### src/rtl/block_slider.sv
// Sliding-block game core: a block of BLK_LEN columns slides across the playfield until placed.
// Define SLIDER_WRAP_EN to wrap from the right edge back to column 0 instead of bouncing.
module block_slider #(
  parameter int COL_LAST   = 9,
  parameter int BLK_LEN    = 3,
  parameter int BASE_SPEED = 5000000,
  parameter int SPEED_STEP = 416666,
  parameter int MIN_SPEED  = 833332
) (
  input  logic        clk,
  input  logic        resetn,
  input  logic        enable,
  input  logic        enable_frame,
  input  logic        place_req,
  input  logic        placed_ready,
  output logic [31:0] speed_count,
  output logic [3:0]  col,
  output logic        dir,
  output logic        placed_valid,
  output logic [3:0]  level
);

  typedef enum logic [1:0] {IDLE, SLIDE, HOLD} state_t;

  localparam logic [3:0] COL_RIGHT = 4'(COL_LAST - BLK_LEN + 1);

  state_t      state, state_next;
  logic [3:0]  col_next, level_next;
  logic        dir_next;
  logic [31:0] speed_next;
  logic [32:0] speed_diff;
  logic        accept, tick;

  assign accept = (state == HOLD) && placed_ready;
  assign tick   = (state == SLIDE) && enable && enable_frame && !place_req;

  always_ff @(posedge clk or negedge resetn) begin
    if (!resetn) state <= IDLE;
    else         state <= state_next;
  end

  always_comb begin
    state_next = state;
    case (state)
      IDLE:  if (enable) state_next = SLIDE;
      SLIDE: begin
        if (!enable)        state_next = IDLE;
        else if (place_req) state_next = HOLD;
      end
      HOLD:  if (placed_ready) state_next = enable ? SLIDE : IDLE;
      default: state_next = IDLE;
    endcase
  end

  // Next values for the registered outputs; 33-bit subtraction keeps the speed floor wrap-free.
  always_comb begin
    col_next   = col;
    dir_next   = dir;
    level_next = level;
    speed_next = speed_count;
    speed_diff = {1'b0, speed_count} - 33'(SPEED_STEP);
    if (accept) begin
      level_next = (level == 4'd15) ? level : level + 4'd1;
      speed_next = (speed_diff[32] || speed_diff < 33'(MIN_SPEED)) ? 32'(MIN_SPEED)
                                                                   : speed_diff[31:0];
      col_next   = 4'd0;
      dir_next   = 1'b1;
    end else if (tick) begin
`ifdef SLIDER_WRAP_EN
      dir_next = 1'b1;
      col_next = (col == COL_RIGHT) ? 4'd0 : col + 4'd1;
`else
      if (dir) begin
        if (col == COL_RIGHT) begin
          dir_next = 1'b0;
          col_next = (col == 4'd0) ? col : col - 4'd1;
        end else begin
          col_next = col + 4'd1;
        end
      end else begin
        if (col == 4'd0) begin
          dir_next = 1'b1;
          col_next = (COL_RIGHT == 4'd0) ? col : col + 4'd1;
        end else begin
          col_next = col - 4'd1;
        end
      end
`endif
    end
  end

  always_ff @(posedge clk or negedge resetn) begin
    if (!resetn) begin
      col          <= 4'd0;
      dir          <= 1'b1;
      level        <= 4'd0;
      speed_count  <= 32'(BASE_SPEED);
      placed_valid <= 1'b0;
    end else begin
      col          <= col_next;
      dir          <= dir_next;
      level        <= level_next;
      speed_count  <= speed_next;
      placed_valid <= (state_next == HOLD);
    end
  end

endmodule

### config.mk
export PLATFORM = ihp-sg13g2
export DESIGN_NAME = block_slider
export DESIGN_NICKNAME = d
export VERILOG_FILES = /design/src/rtl/block_slider.sv
export SDC_FILE = /design/constraint.sdc
export NUM_CORES = 1
export LEC_CHECK = 0
export BUFFER_PORTS_ARGS = -buffer_cell sg13g2_buf_2
export CORE_AREA = 18 18 120 123
export DETAILED_ROUTE_END_ITERATION = 8
export DIE_AREA = 0 0 138 141
export PLACE_DENSITY = 0.76
export SLEW_MARGIN = 5
export SYNTH_ARGS = -nofsm -noshare
export SYNTH_HDL_FRONTEND = slang
export SYNTH_SLANG_ARGS = --single-unit
### constraint.sdc
create_clock -name clk -period 1.6 [get_ports clk]
set_clock_uncertainty 0.2 [all_clocks]
set_input_delay 0.32 -clock clk [delete_from_list [all_inputs] [get_ports clk]]
set_output_delay 0.32 -clock clk [all_outputs]
set_load 0.05 [all_outputs]
# After elaboration in Yosys (flattened, before gate mapping)
# Index checks and enable logic that the tools add are counted.
totals:
  inputBits: 6
  register_bits: 44
  word_cells: 47
op_classes:
  n_reduce_logical: 11
  n_eq_ne: 6
  n_lt_le_gt_ge: 1
  bitwise_logic: 1
  muxes: 18
  n_addsub: 4
op_table:
  columns: ["op", "count"]
  rows:
  - ["33-bit by 20-bit less-than comparator with 1-bit output (second input constant)", 1]
  - ["32-bit by 19-bit subtractor with 33-bit output (second input constant)", 1]
  - ["32-bit 2-to-1 mux", 1]
  - ["4-bit 2-to-1 mux", 6]
  - ["4-bit by 1-bit adder with 4-bit output (second input constant)", 2]
  - ["2-bit 2-to-1 mux", 4]
  - ["1-bit 2-to-1 mux", 6]
  - ["2-bit case mux with 3 select lines", 1]
  - ["2-bit equality test (second input constant)", 2]
  - ["4-bit by 3-bit equality test with 1-bit output (second input constant)", 1]
  - ["4-bit equality test (second input constant)", 1]
  - ["1-bit logical AND", 4]
  - ["4-bit zero test", 1]
  - ["4-bit inequality test (second input constant)", 1]
  - ["2-bit AND reduction", 2]
  - ["4-bit by 1-bit subtractor with 4-bit output (second input constant)", 1]
  - ["2-bit by 1-bit equality test with 1-bit output (second input constant)", 1]
  - ["2-bit zero test", 1]
  - ["2-bit nonzero test", 1]
  - ["1-bit zero test", 1]
  - ["1-bit logical OR", 1]
  - ["1-bit inverter", 1]

# Logic depth before layout (Yosys ltp)
# Gate-level depths: netlist of run 1.
logic_depth:
  word_depth: 6
  depth_mapped: 8
  mapped_depth_nobuf: 6

# Worst setup path before layout of run 1
# OpenSTA, ideal clock, no wires.
synth_timing:
  path_kind: "register -> register"
  start: "register speed_count[20]"
  end: "register speed_count[11]"
  stages_incl_launch_ff: 9
  n_path_buf: 2
  slack_ns: 0.005
  period_less_slack_ns: 1.595
  t_arrival_ns: 1.262
  required_ns: 1.267
  setup_time_ns: 0.133
  cell_sequence: "dfrbpq_1 nand3_1 or4_1 a221oi_1 o21ai_1 buf_4 buf_8 a21o_1 a22oi_1"
synth_via:
  elab_chain_cells: 4
synth_lines:
  columns: ["item", "line", "text"]
  rows:
  - ["start, declared", "16", "output logic [31:0] speed_count,"]
  - ["start signal, assigned", "97", "speed_count <= 32'(BASE_SPEED);"]
  - ["start signal, assigned", "103", "speed_count <= speed_next;"]
  - ["32-bit by 19-bit subtractor with 33-bit output (*)", "61", "speed_diff = {1'b0, speed_count} - 33'(SPEED_STEP);"]
  - ["33-bit by 20-bit less-than comparator with 1-bit output", "64", "speed_next = (speed_diff[32] || speed_diff < 33'(MIN_SPEED)) ? 32'(MIN_SPEED)"]
  - ["1-bit logical OR (*)", "64", null]
  - ["32-bit 2-to-1 mux (*)", "64", null]
# Mark *: on every way between the ends. The rest lies on a longest branch, timed or not.
# A chain may end at the register's enable or synchronous reset.

# Worst setup path after layout of run 1
layout_timing:
  start: "register speed_count[25]"
  end: "register speed_count[5]"
# The elaborated chain is that of the path after synthesis.

==> reports/results.ini, run 1 <==
[run_status]
status = completed

[global_routing]
antenna_found_initial = 0
use_metal3 = 0.0911
grt_pass1_wl_um = 14500
grt_max_degree = 9
gr-total-overflow = 0
grtUsagemetal2 = 0.186
grt_pass1_vias = 2297
grt_use_metal4 = 0
grt_usage = 0.0659
busiest_layer = Metal2

[sta]
slew_headroom = 0.893
holdWs_ns = 0.0516
rsz0062_at_grt = yes
period_share = 0.958
finalSetupViolations = 0
hold_viol = 0
fin_setup_tns_ns = 0
fmax_mhz = 653
slew_violations = 0
drv_fanout = 0
fin_ws_ns = 0.0675
worstMarginPinSlew_ns = 0.267
post-route-min-period_ns = 1.53

[final_layout]
nNetsFinal = 401
finalNonFillerCells = 399
drive_gt1_frac = 0.190
syn_to_final_growth_pct = 18.7
diodes = 0

[pwr]
p_seq_frac = 0.510
internal_power_mw = 2.51
clkPwrFrac = 0.120
total_power_mw = 3.97
ir_drop_mv = 9.70
p_leak_nw = 336
power.density_nw_per_um2 = 738
pwr-share-comb = 0.370
switching_share = 0.368
switching_power_mw = 1.46

[routing]
dr.pass1.iters = 5
wl_um = 9480
metal4_length_um = 291
viasPerCell = 6.25
initialDrtViolationCount = 162
wl_metal2_um = 5210
drtAntennaViolNets = 0
wl_metal3_um = 3980
detail_route.wl_per_cell_um = 23.8
drc = 0
vias = 2492

[cts]
cts_made_buffers = 9
clock_path_buffers = 2
cts-root-buf = buf_4
cts_tree = done
ctsHtreeMaxLevel = 3
cts.reportedPaths.clkPinSlew_ns = 0.05
clock_sinks = 42
clk_latency_ns = 0.24

[critical_path]
start_kind = register
critical_path_required_ns = 1.50
cp_data_arrival_time_ns = 1.43
cp_slowest_cell = or4_1
cp_top_family = simple AND/OR/NAND/NOR gates
cp-end-kind = register
worstSetupPathType = reg -> reg
worst-path-buf-inv = 2
worstPathCellList = or2_1, or4_1, nor4_2, o21ai_1, buf_2, buf_8, and4_1, a221oi_1
crit_path_max_incr_delay_ns = 0.24
critPathMaxFanout = 8

[logic_synthesis]
synth-seq-cells = 42
syn_avg_cell_area_um2 = 15.1
synth_warnings = 1
ys_seq_area_frac = 0.454
netlist_area_um2 = 4530
yosysUniqueCellTypes = 36
syn_inst = 301
ys.flop_type = dfrbpq_1
synth_nets = 307

[placed_design]
hpwl_um = 7220
gp_congestion = 0.478
dp.cells = 370
io_buffers = 46
dp_slack_ns = 0.0268

[die]
die_h_um = 141
rows = 27
coreArea_um2 = 10400
dieArea_um2 = 19500
io_pins = 48
dieWidth_um = 138
num_tap_cells = 0
start_util = 0.436

[run]
drv_cap = 0

[hold_path]
min_path_type = in -> reg

-- logic make-up after synthesis --
group                  share of synthesized area
AO/OA/AOI/OAI                              0.173
AND/OR/NAND/NOR                            0.274
other                                    0.00160
XOR/XNOR                                 0.00641
multiplexers                              0.0200
buffers and inverters                     0.0705
flip-flops                                 0.454
-- layout by cell type (no fill, tap or decap), types with 6 or more instances in the layout --
cell type / Yosys / layout
nor2b_1: 8 / 8
buf_1: 9 / 45
nor2_1: 21 / 21
nand2b_1: 9 / 9
dfrbpq_1: 42 / 37
o21ai_1: 25 / 25
a221oi_1: 6 / 6
buf_4: 3 / 9
inv_1: 27 / 32
a22oi_1: 8 / 8
nand3b_1: 8 / 8
nand3_1: 19 / 19
and2_1: 6 / 6
a21o_1: 6 / 6
nand4_1: 6 / 6
nand2_1: 18 / 18
a21oi_1: 29 / 29
buf_2: 1 / 51
nor3_1: 12 / 12
-- timing repair --
| action | 4_1_cts | 5_1_grt |
|---|---|---|
| setup buffers | 0 | 14 |
| endpoints found under the setup margin | 0 | 27 |
| resized for setup | 0 | 11 |
| hold buffers | 0 | 0 |
-- registers in the layout (all words and copies together) (netlist names) --
name and cells:
speed_count 31, col 4, state 1, placed_valid 1
level 4, dir 1
-- cell type report --
type	instances	area, um^2
sequential	42	2070
tie	1	7.26
multi-input combinational	215	2150
inverter	28	160
clock inverter	6	32.7
fill	612	5010
timing repair buffer	98	836
clock buffer	9	131
-- Yosys cell counts, drive strengths merged (3+ instances only) --
| cell | instances | area share |
|---|---|---|
| dfrbpq | 42 | 0.45 |
| a21oi | 31 | 0.064 |
| inv | 28 | 0.034 |
| o21ai | 25 | 0.050 |
| nor2 | 22 | 0.036 |
| nand3 | 19 | 0.038 |
| nand2 | 18 | 0.029 |
| buf | 15 | 0.036 |
| nor3 | 12 | 0.024 |
| nand2b | 10 | 0.021 |
| a22oi | 8 | 0.019 |
| nand3b | 8 | 0.022 |
| nor2b | 8 | 0.016 |
| a21o | 7 | 0.020 |
| a221oi | 6 | 0.019 |
| and2 | 6 | 0.012 |
| nand4 | 6 | 0.014 |
| and3 | 5 | 0.014 |
| mux2 | 5 | 0.020 |
| nor4 | 5 | 0.014 |
| or2 | 4 | 0.0084 |
| and4 | 3 | 0.0096 |
| or3 | 3 | 0.0084 |
-- worst reg2reg max path: cells and delay by family, from the launching register on --
family	cells	stage delay (ns)
AO/OA/AOI/OAI	2	0.19
flip-flops	1	0.21
AND/OR/NAND/NOR	4	0.57
buffers and inverters	2	0.23
-- power by group through the flow --
stage	sequential [mW]	clock, mW	combinational (mW)
after floorplan	2.36	0	0.613
after global placement	2.03	0	1.37
after detailed placement	2.04	0	1.39
after CTS	2.02	0.481	1.40
after global routing	2.06	0.524	1.59
final	2.03	0.477	1.47
-- metal layers --
layer | up-vias | part of all wire
Metal1 | 1283 | -
Metal2 | 1141 | 0.55
Metal3 | 68 | 0.42
Metal4 | 0 | 0.031
Metal5 | - | 0
-- worst paths after layout --
check / start / endpoint / slack (ns) / cells after the start
max: speed_count[25] / speed_count[5] / 0.07 / 8
min: enable / state[0] / 0.05 / 2
max reg2reg: speed_count[25] / speed_count[5] / 0.07 / 8
min reg2reg: level[0] / level[0] / 0.13 / 2
max in group asynchronous: resetn / speed_count[11] / 0.75 / 2
min in group asynchronous: resetn / speed_count[12] / 0.14 / 1
-- through the flow --
stage               utilization  instance area, um^2
floorplan                     -                 4530
global placement          0.488                 5070
detailed placement        0.488                 5070
CTS                       0.504                 5230
global route              0.518                 5380
finish                    0.518                 5380
(Power assumes the default switching activity.)
==> inputs of run 2 (changes only) <==
==> constraint.sdc (replaced) <==
create_clock -name clk -period 1.5 [get_ports clk]
set_clock_uncertainty 0.2 [all_clocks]
set_input_delay 0.3 -clock clk [delete_from_list [all_inputs] [get_ports clk]]
set_output_delay 0.3 -clock clk [all_outputs]
set_load 0.05 [all_outputs]
==> reports/results.ini, run 2 (synthesized netlist as in run 1, its figures left out) <==
[run_status]
status = completed

[sta]
fin_setup_tns_ns = 0  ; unchanged
period_share = 0.995  ; +0.0377
hold_viol = 0  ; unchanged
fin_ws_ns = 0.00676  ; -0.0607 ns
fmax_mhz = 670  ; +2.6%
slew_headroom = 0.903  ; +0.00934
slew_violations = 0  ; unchanged
post-route-min-period_ns = 1.49  ; -0.0393 ns
rsz0062_at_grt = yes
drv_fanout = 0  ; unchanged
finalSetupViolations = 0  ; unchanged
worstMarginPinSlew_ns = 0.244  ; -0.0234 ns
holdWs_ns = 0.0335  ; -0.0182 ns

[die]
die_h_um = 141  ; unchanged
num_tap_cells = 0  ; unchanged
coreArea_um2 = 10400  ; unchanged
io_pins = 48  ; unchanged
dieWidth_um = 138  ; unchanged
dieArea_um2 = 19500  ; unchanged
rows = 27  ; unchanged
start_util = 0.436  ; unchanged

[final_layout]
finalNonFillerCells = 426  ; +6.8%
final_common_cell = buf_1
final_cell_mix = buf_1 (61), buf_2 (55), inv_1 (32), dfrbpq_1 (32), o21ai_1 (25)
drive_gt1_frac = 0.230  ; +0.0396
diodes = 0  ; unchanged
top_regs = speed_count (31), col (4), level (4)
syn_to_final_growth_pct = 25.8
nNetsFinal = 427  ; +6.5%
largest_reg_flops = 31  ; unchanged
top_register = speed_count

[global_routing]
grt_pass1_vias = 2470  ; +7.5%
busiest_layer = Metal2
use_metal3 = 0.0997  ; +0.00859
grtUsagemetal2 = 0.180  ; -0.00588
antenna_found_initial = 0  ; unchanged
grt_use_metal4 = 0.000735  ; +0.000735
grt_max_degree = 9  ; unchanged
grt_pass1_wl_um = 15100  ; +4.2%
gr-total-overflow = 0  ; unchanged
grt_usage = 0.0673  ; +0.00140

[routing]
drtAntennaViolNets = 0  ; unchanged
initialDrtViolationCount = 167  ; +3.1%
vias = 2542  ; +2.0%
wl_um = 9640  ; +1.6%
drc = 0  ; unchanged
dr.pass1.iters = 4  ; -1
viasPerCell = 5.97  ; -4.5%
detail_route.wl_per_cell_um = 22.6  ; -4.8%

[cts]
hold_buffers = 0  ; unchanged
cts_tree = done
clock_path_buffers = 2  ; unchanged
clk_latency_ns = 0.23  ; about the same
cts.reportedPaths.clkPinSlew_ns = 0.05  ; about the same
ctsHtreeMaxLevel = 3  ; unchanged
cts-root-buf = buf_4
clock_sinks = 42  ; unchanged
cts_made_buffers = 9  ; unchanged

[critical_path]
worstPathCellList = nand3_1, nand4_1, a221oi_1, o21ai_1, buf_2, buf_8, and4_1, a221oi_1
worstSetupPathType = reg -> reg
critPathMaxFanout = 7  ; -1
cp_slowest_cell = a221oi_1
cp-end-kind = register
critical_path_required_ns = 1.38  ; -0.12 ns
start_kind = register
cp_top_family = compound AO/OA/AOI/OAI gates
crit_top_cell = a221oi_1
crit_path_max_incr_delay_ns = 0.23  ; about the same
worst-path-buf-inv = 2  ; unchanged
cp_data_arrival_time_ns = 1.38  ; -0.05 ns

[pwr]
pwr-share-comb = 0.391  ; +0.021
internal_power_mw = 2.72  ; +8.5%
switching_share = 0.367  ; -0.00126
p_leak_nw = 323  ; -3.8%
p_seq_frac = 0.492  ; -0.018
switching_power_mw = 1.58  ; +7.9%
ir_drop_mv = 11.2  ; +15%
power.density_nw_per_um2 = 755  ; +2.2%
clkPwrFrac = 0.117  ; -0.003
total_power_mw = 4.30  ; +8.3%

[placed_design]
io_buffers = 46  ; unchanged
dp.cells = 394  ; +6.5%
hpwl_um = 7320  ; +1.3%
dp_slack_ns = -0.0191  ; -0.0459 ns
gp_congestion = 0.473  ; -1.1%

[hold_path]
min_path_type = in -> reg

[run]
drv_cap = 0  ; unchanged

run 2: area by class of cell:
type | count | area, um^2
flip-flops and latches | 42 | 2080
clock inverters | 6 | 32.7
multi-input cells | 215 | 2180
clock buffers | 10 | 138
inverters | 28 | 156
fillers | 594 | 4690
tie cells | 1 | 7.26
repair buffers | 124 | 1110
run 2: stage by stage:
step | utilization | instance area (um^2)
finish | 0.549 | 5700
floorplan | - | 4540
detailed placement | 0.507 | 5260
global route | 0.549 | 5700
global placement | 0.507 | 5260
CTS | 0.524 | 5440
run 2: timing repair:
item                                    in CTS  in global routing
resized for setup                            1                 26
pin swaps                                    0                 12
endpoints found under the setup margin       3                 31
endpoints found under the hold margin        0                  0
setup buffers                                1                 15
run 2: routing by layer:
layer   vias to the layer above  wire, um
Metal1                     1333         -
Metal2                     1146      5120
Metal3                       63      4180
Metal4                        0       338
Metal5                        -         0
run 2: path summary, 6_finish.rpt:
check | from | to | slack (ns) | cells after the start
max in group asynchronous | resetn | speed_count[11] | 0.66 | 3
setup / recovery | speed_count[3] | speed_count[5] | 0.007 | 8
hold reg to reg | level[0] | level[0] | 0.12 | 2
min in group asynchronous | resetn | speed_count[17] | 0.11 | 1
setup reg to reg | speed_count[3] | speed_count[5] | 0.007 | 8
hold / removal | enable | state[0] | 0.03 | 2
run 2: power groups by stage:
stage / sequential, mW / clock (mW) / combinational (mW)
floorplan: 2.53 / 0 / 0.653
global placement: 2.12 / 0 / 1.59
detailed placement: 2.12 / 0 / 1.62
CTS: 2.10 / 0.516 / 1.63
global route: 2.15 / 0.562 / 1.82
finish: 2.12 / 0.504 / 1.68
==> inputs of run 3 (changes only) <==
--- a/config.mk
+++ b/config.mk
@@ -6,10 +6,11 @@
 export NUM_CORES = 1
 export LEC_CHECK = 0
 export BUFFER_PORTS_ARGS = -buffer_cell sg13g2_buf_2
-export CORE_AREA = 18 18 120 123
+export CORE_AREA = 18 18 114 117
+export CTS_CLUSTER_DIAMETER = 40
 export DETAILED_ROUTE_END_ITERATION = 8
-export DIE_AREA = 0 0 138 141
-export PLACE_DENSITY = 0.76
+export DIE_AREA = 0 0 132 135
+export PLACE_DENSITY = 0.86
 export SLEW_MARGIN = 5
 export SYNTH_ARGS = -nofsm -noshare
 export SYNTH_HDL_FRONTEND = slang
==> constraint.sdc (replaced) <==
create_clock -name clk -period 1.3 [get_ports clk]
set_clock_uncertainty 0.2 [all_clocks]
set_input_delay 0.26 -clock clk [delete_from_list [all_inputs] [get_ports clk]]
set_output_delay 0.26 -clock clk [all_outputs]
set_load 0.05 [all_outputs]
==> reports/results.ini, run 3 (synthesized netlist as in run 1, its figures left out) <==
[die]
start_util = 0.502  ; +0.0657
rows = 25  ; -7.4%
num_tap_cells = 0  ; unchanged
dieWidth_um = 132  ; -4.3%
dieArea_um2 = 17800  ; -8.4%
io_pins = 48  ; unchanged
coreArea_um2 = 9030  ; -13%
die_h_um = 135  ; -4.3%

[global_routing]
grt_usage = 0.0807  ; +0.0133
antenna_found_initial = 0  ; unchanged
grt_pass1_vias = 2650  ; +7.3%
grt_pass1_wl_um = 16500  ; +9.5%
gr-total-overflow = 0  ; unchanged
grt_max_degree = 9  ; unchanged

[critical_path]
critPathMaxFanout = 5  ; -2
start_kind = register
worstSetupPathType = reg -> reg
critical_path_required_ns = 1.21  ; -0.17 ns
r2r-start = speed_count[18]
reg2reg_slack_ns = -0.20  ; -0.21 ns
cp_data_arrival_time_ns = 1.41  ; +0.03 ns
r2r-end = speed_count[10]
cp-end-kind = register
reg2regPathDepth = 8  ; unchanged

[final_layout]
finalNonFillerCells = 464  ; +8.9%
fin_area_um2 = 6030  ; +5.8%
top_register = speed_count
drive_gt1_frac = 0.248  ; +0.0178
regArea_um2 = 2090  ; +0.61%
final_common_cell = buf_1
final_cell_mix = buf_1 (92), buf_2 (60), inv_1 (33)
largest_reg_flops = 31  ; unchanged
syn_to_final_growth_pct = 33.1
top_regs = speed_count (31), col (4), level (4)
fin_util = 0.668  ; +0.119
diodes = 0  ; unchanged
nNetsFinal = 465  ; +8.9%
fillers = 435  ; -27%
multi_input_area_um2 = 2200  ; +0.83%

[placed_design]
dp.cells = 426  ; +8.1%
gp_congestion = 0.484  ; +2.2%
place_area_um2 = 5600  ; +6.3%
dp_slack_ns = -0.192  ; -0.173 ns
hpwl_um = 7800  ; +6.6%
io_buffers = 46  ; unchanged

[pwr]
p_leak_nw = 228  ; -29%
power.density_nw_per_um2 = 842  ; +12%
ir_drop_mv = 5.25  ; -53%

[sta]
rsz0062_at_grt = yes
holdWs_ns = 0.0357  ; +0.00227 ns
worstMarginPinSlew_ns = 0.231  ; -0.0126 ns
slew_violations = 0  ; unchanged
post-route-min-period_ns = 1.50  ; +0.0110 ns
fmax_mhz = 665  ; -0.73%
period_share = 1.16  ; +0.162
hold_viol = 0  ; unchanged
fin_ws_ns = -0.204  ; -0.211 ns
finalSetupViolations = 31  ; +31
slew_headroom = 0.908  ; +0.00503
drv_fanout = 0  ; unchanged

[routing]
wl_um = 10300  ; +7.0%
viasPerCell = 5.97  ; about the same
dr.pass1.iters = 4  ; unchanged
drc = 0  ; unchanged
vias = 2770  ; +9.0%
detail_route.wl_per_cell_um = 22.2  ; -1.8%
drtAntennaViolNets = 0  ; unchanged
initialDrtViolationCount = 266  ; +59%

[hold_path]
min_from = place_req
min_path_type = in -> reg
hold_depth = 3  ; +1
hold_end = placed_valid

[cts]
clk_latency_ns = 0.23  ; about the same
ctsHtreeMaxLevel = 3  ; unchanged
cts.reportedPaths.clkPinSlew_ns = 0.05  ; about the same
clock_sinks = 42  ; unchanged
cts_tree = done
clock_path_buffers = 2  ; unchanged
cts_made_buffers = 9  ; unchanged
cts-root-buf = buf_4

[run]
drv_cap = 0  ; unchanged

[run_status]
violations = setup timing
status = complete, but fails checks

==> run 3: repair_timing <==
item,4_1_cts,5_1_grt
gates resized for setup,9,9
hold buffers,1,0
gates cloned,0,0
pin swaps,15,7
setup buffers,16,7
hold endpoints to repair,1,0
setup endpoints to repair,31,37
==> run 3: worst max-delay path by stage <==
stage	startpoint	endpoint	slack, ns	depth (start not counted)
finish	speed_count[18]	speed_count[10]	-0.20	8
global route	speed_count[19]	speed_count[5]	-0.28	8
CTS	speed_count[25]	speed_count[10]	-0.20	8
detailed placement	speed_count[26]	speed_count[10]	-0.19	8
global placement	speed_count[26]	speed_count[10]	-0.12	8
floorplan	speed_count[3]	speed_count[23]	-0.17	7
==> run 3: worst max-delay path, cell delays in order (launching register included) <==
cell and delay (ns):
dfrbpq_1 0.19, nand3_1 0.12, or4_1 0.18, a221oi_1 0.14, o21ai_1 0.14, buf_2 0.13, buf_2 0.10, a21o_1 0.12
a22oi_1 0.06
==> run 3: report_power, final <==
| group | internal (mW) | switching [mW] |
|---|---|---|
| sequential | 2.25 | 0.200 |
| clock | 0.277 | 0.313 |
| combinational | 0.690 | 1.35 |
| total | 3.21 | 1.86 |
==> run 3: final cells by class <==
class | count | share of cell area
Timing Repair Buffer | 162 | 0.234
Multi-Input combinational cell | 215 | 0.364
Clock buffer | 10 | 0.0229
Inverter | 28 | 0.0256
Sequential cell | 42 | 0.346
Tie cell | 1 | 0.00120
Clock inverter | 6 | 0.00542
==> run 3: per-stage QoR <==
| step | setup TNS (ns) | total power, mW |
|---|---|---|
| after detailed placement | -4.41 | 4.44 |
| after floorplan | -3.22 | 3.70 |
| after global routing | -6.97 | 5.33 |
| final | -4.82 | 5.07 |
| after global placement | -2.16 | 4.38 |
| after CTS | -4.31 | 5.06 |
==> run 3: metal layers <==
| metal | track usage | up-vias | routed length, um |
|---|---|---|---|
| Metal5 | 0 | - | 7 |
| Metal4 | 0.00137 | 4 | 416 |
| Metal3 | 0.114 | 72 | 4200 |
| Metal2 | 0.224 | 1281 | 5680 |
| Metal1 | - | 1413 | - |
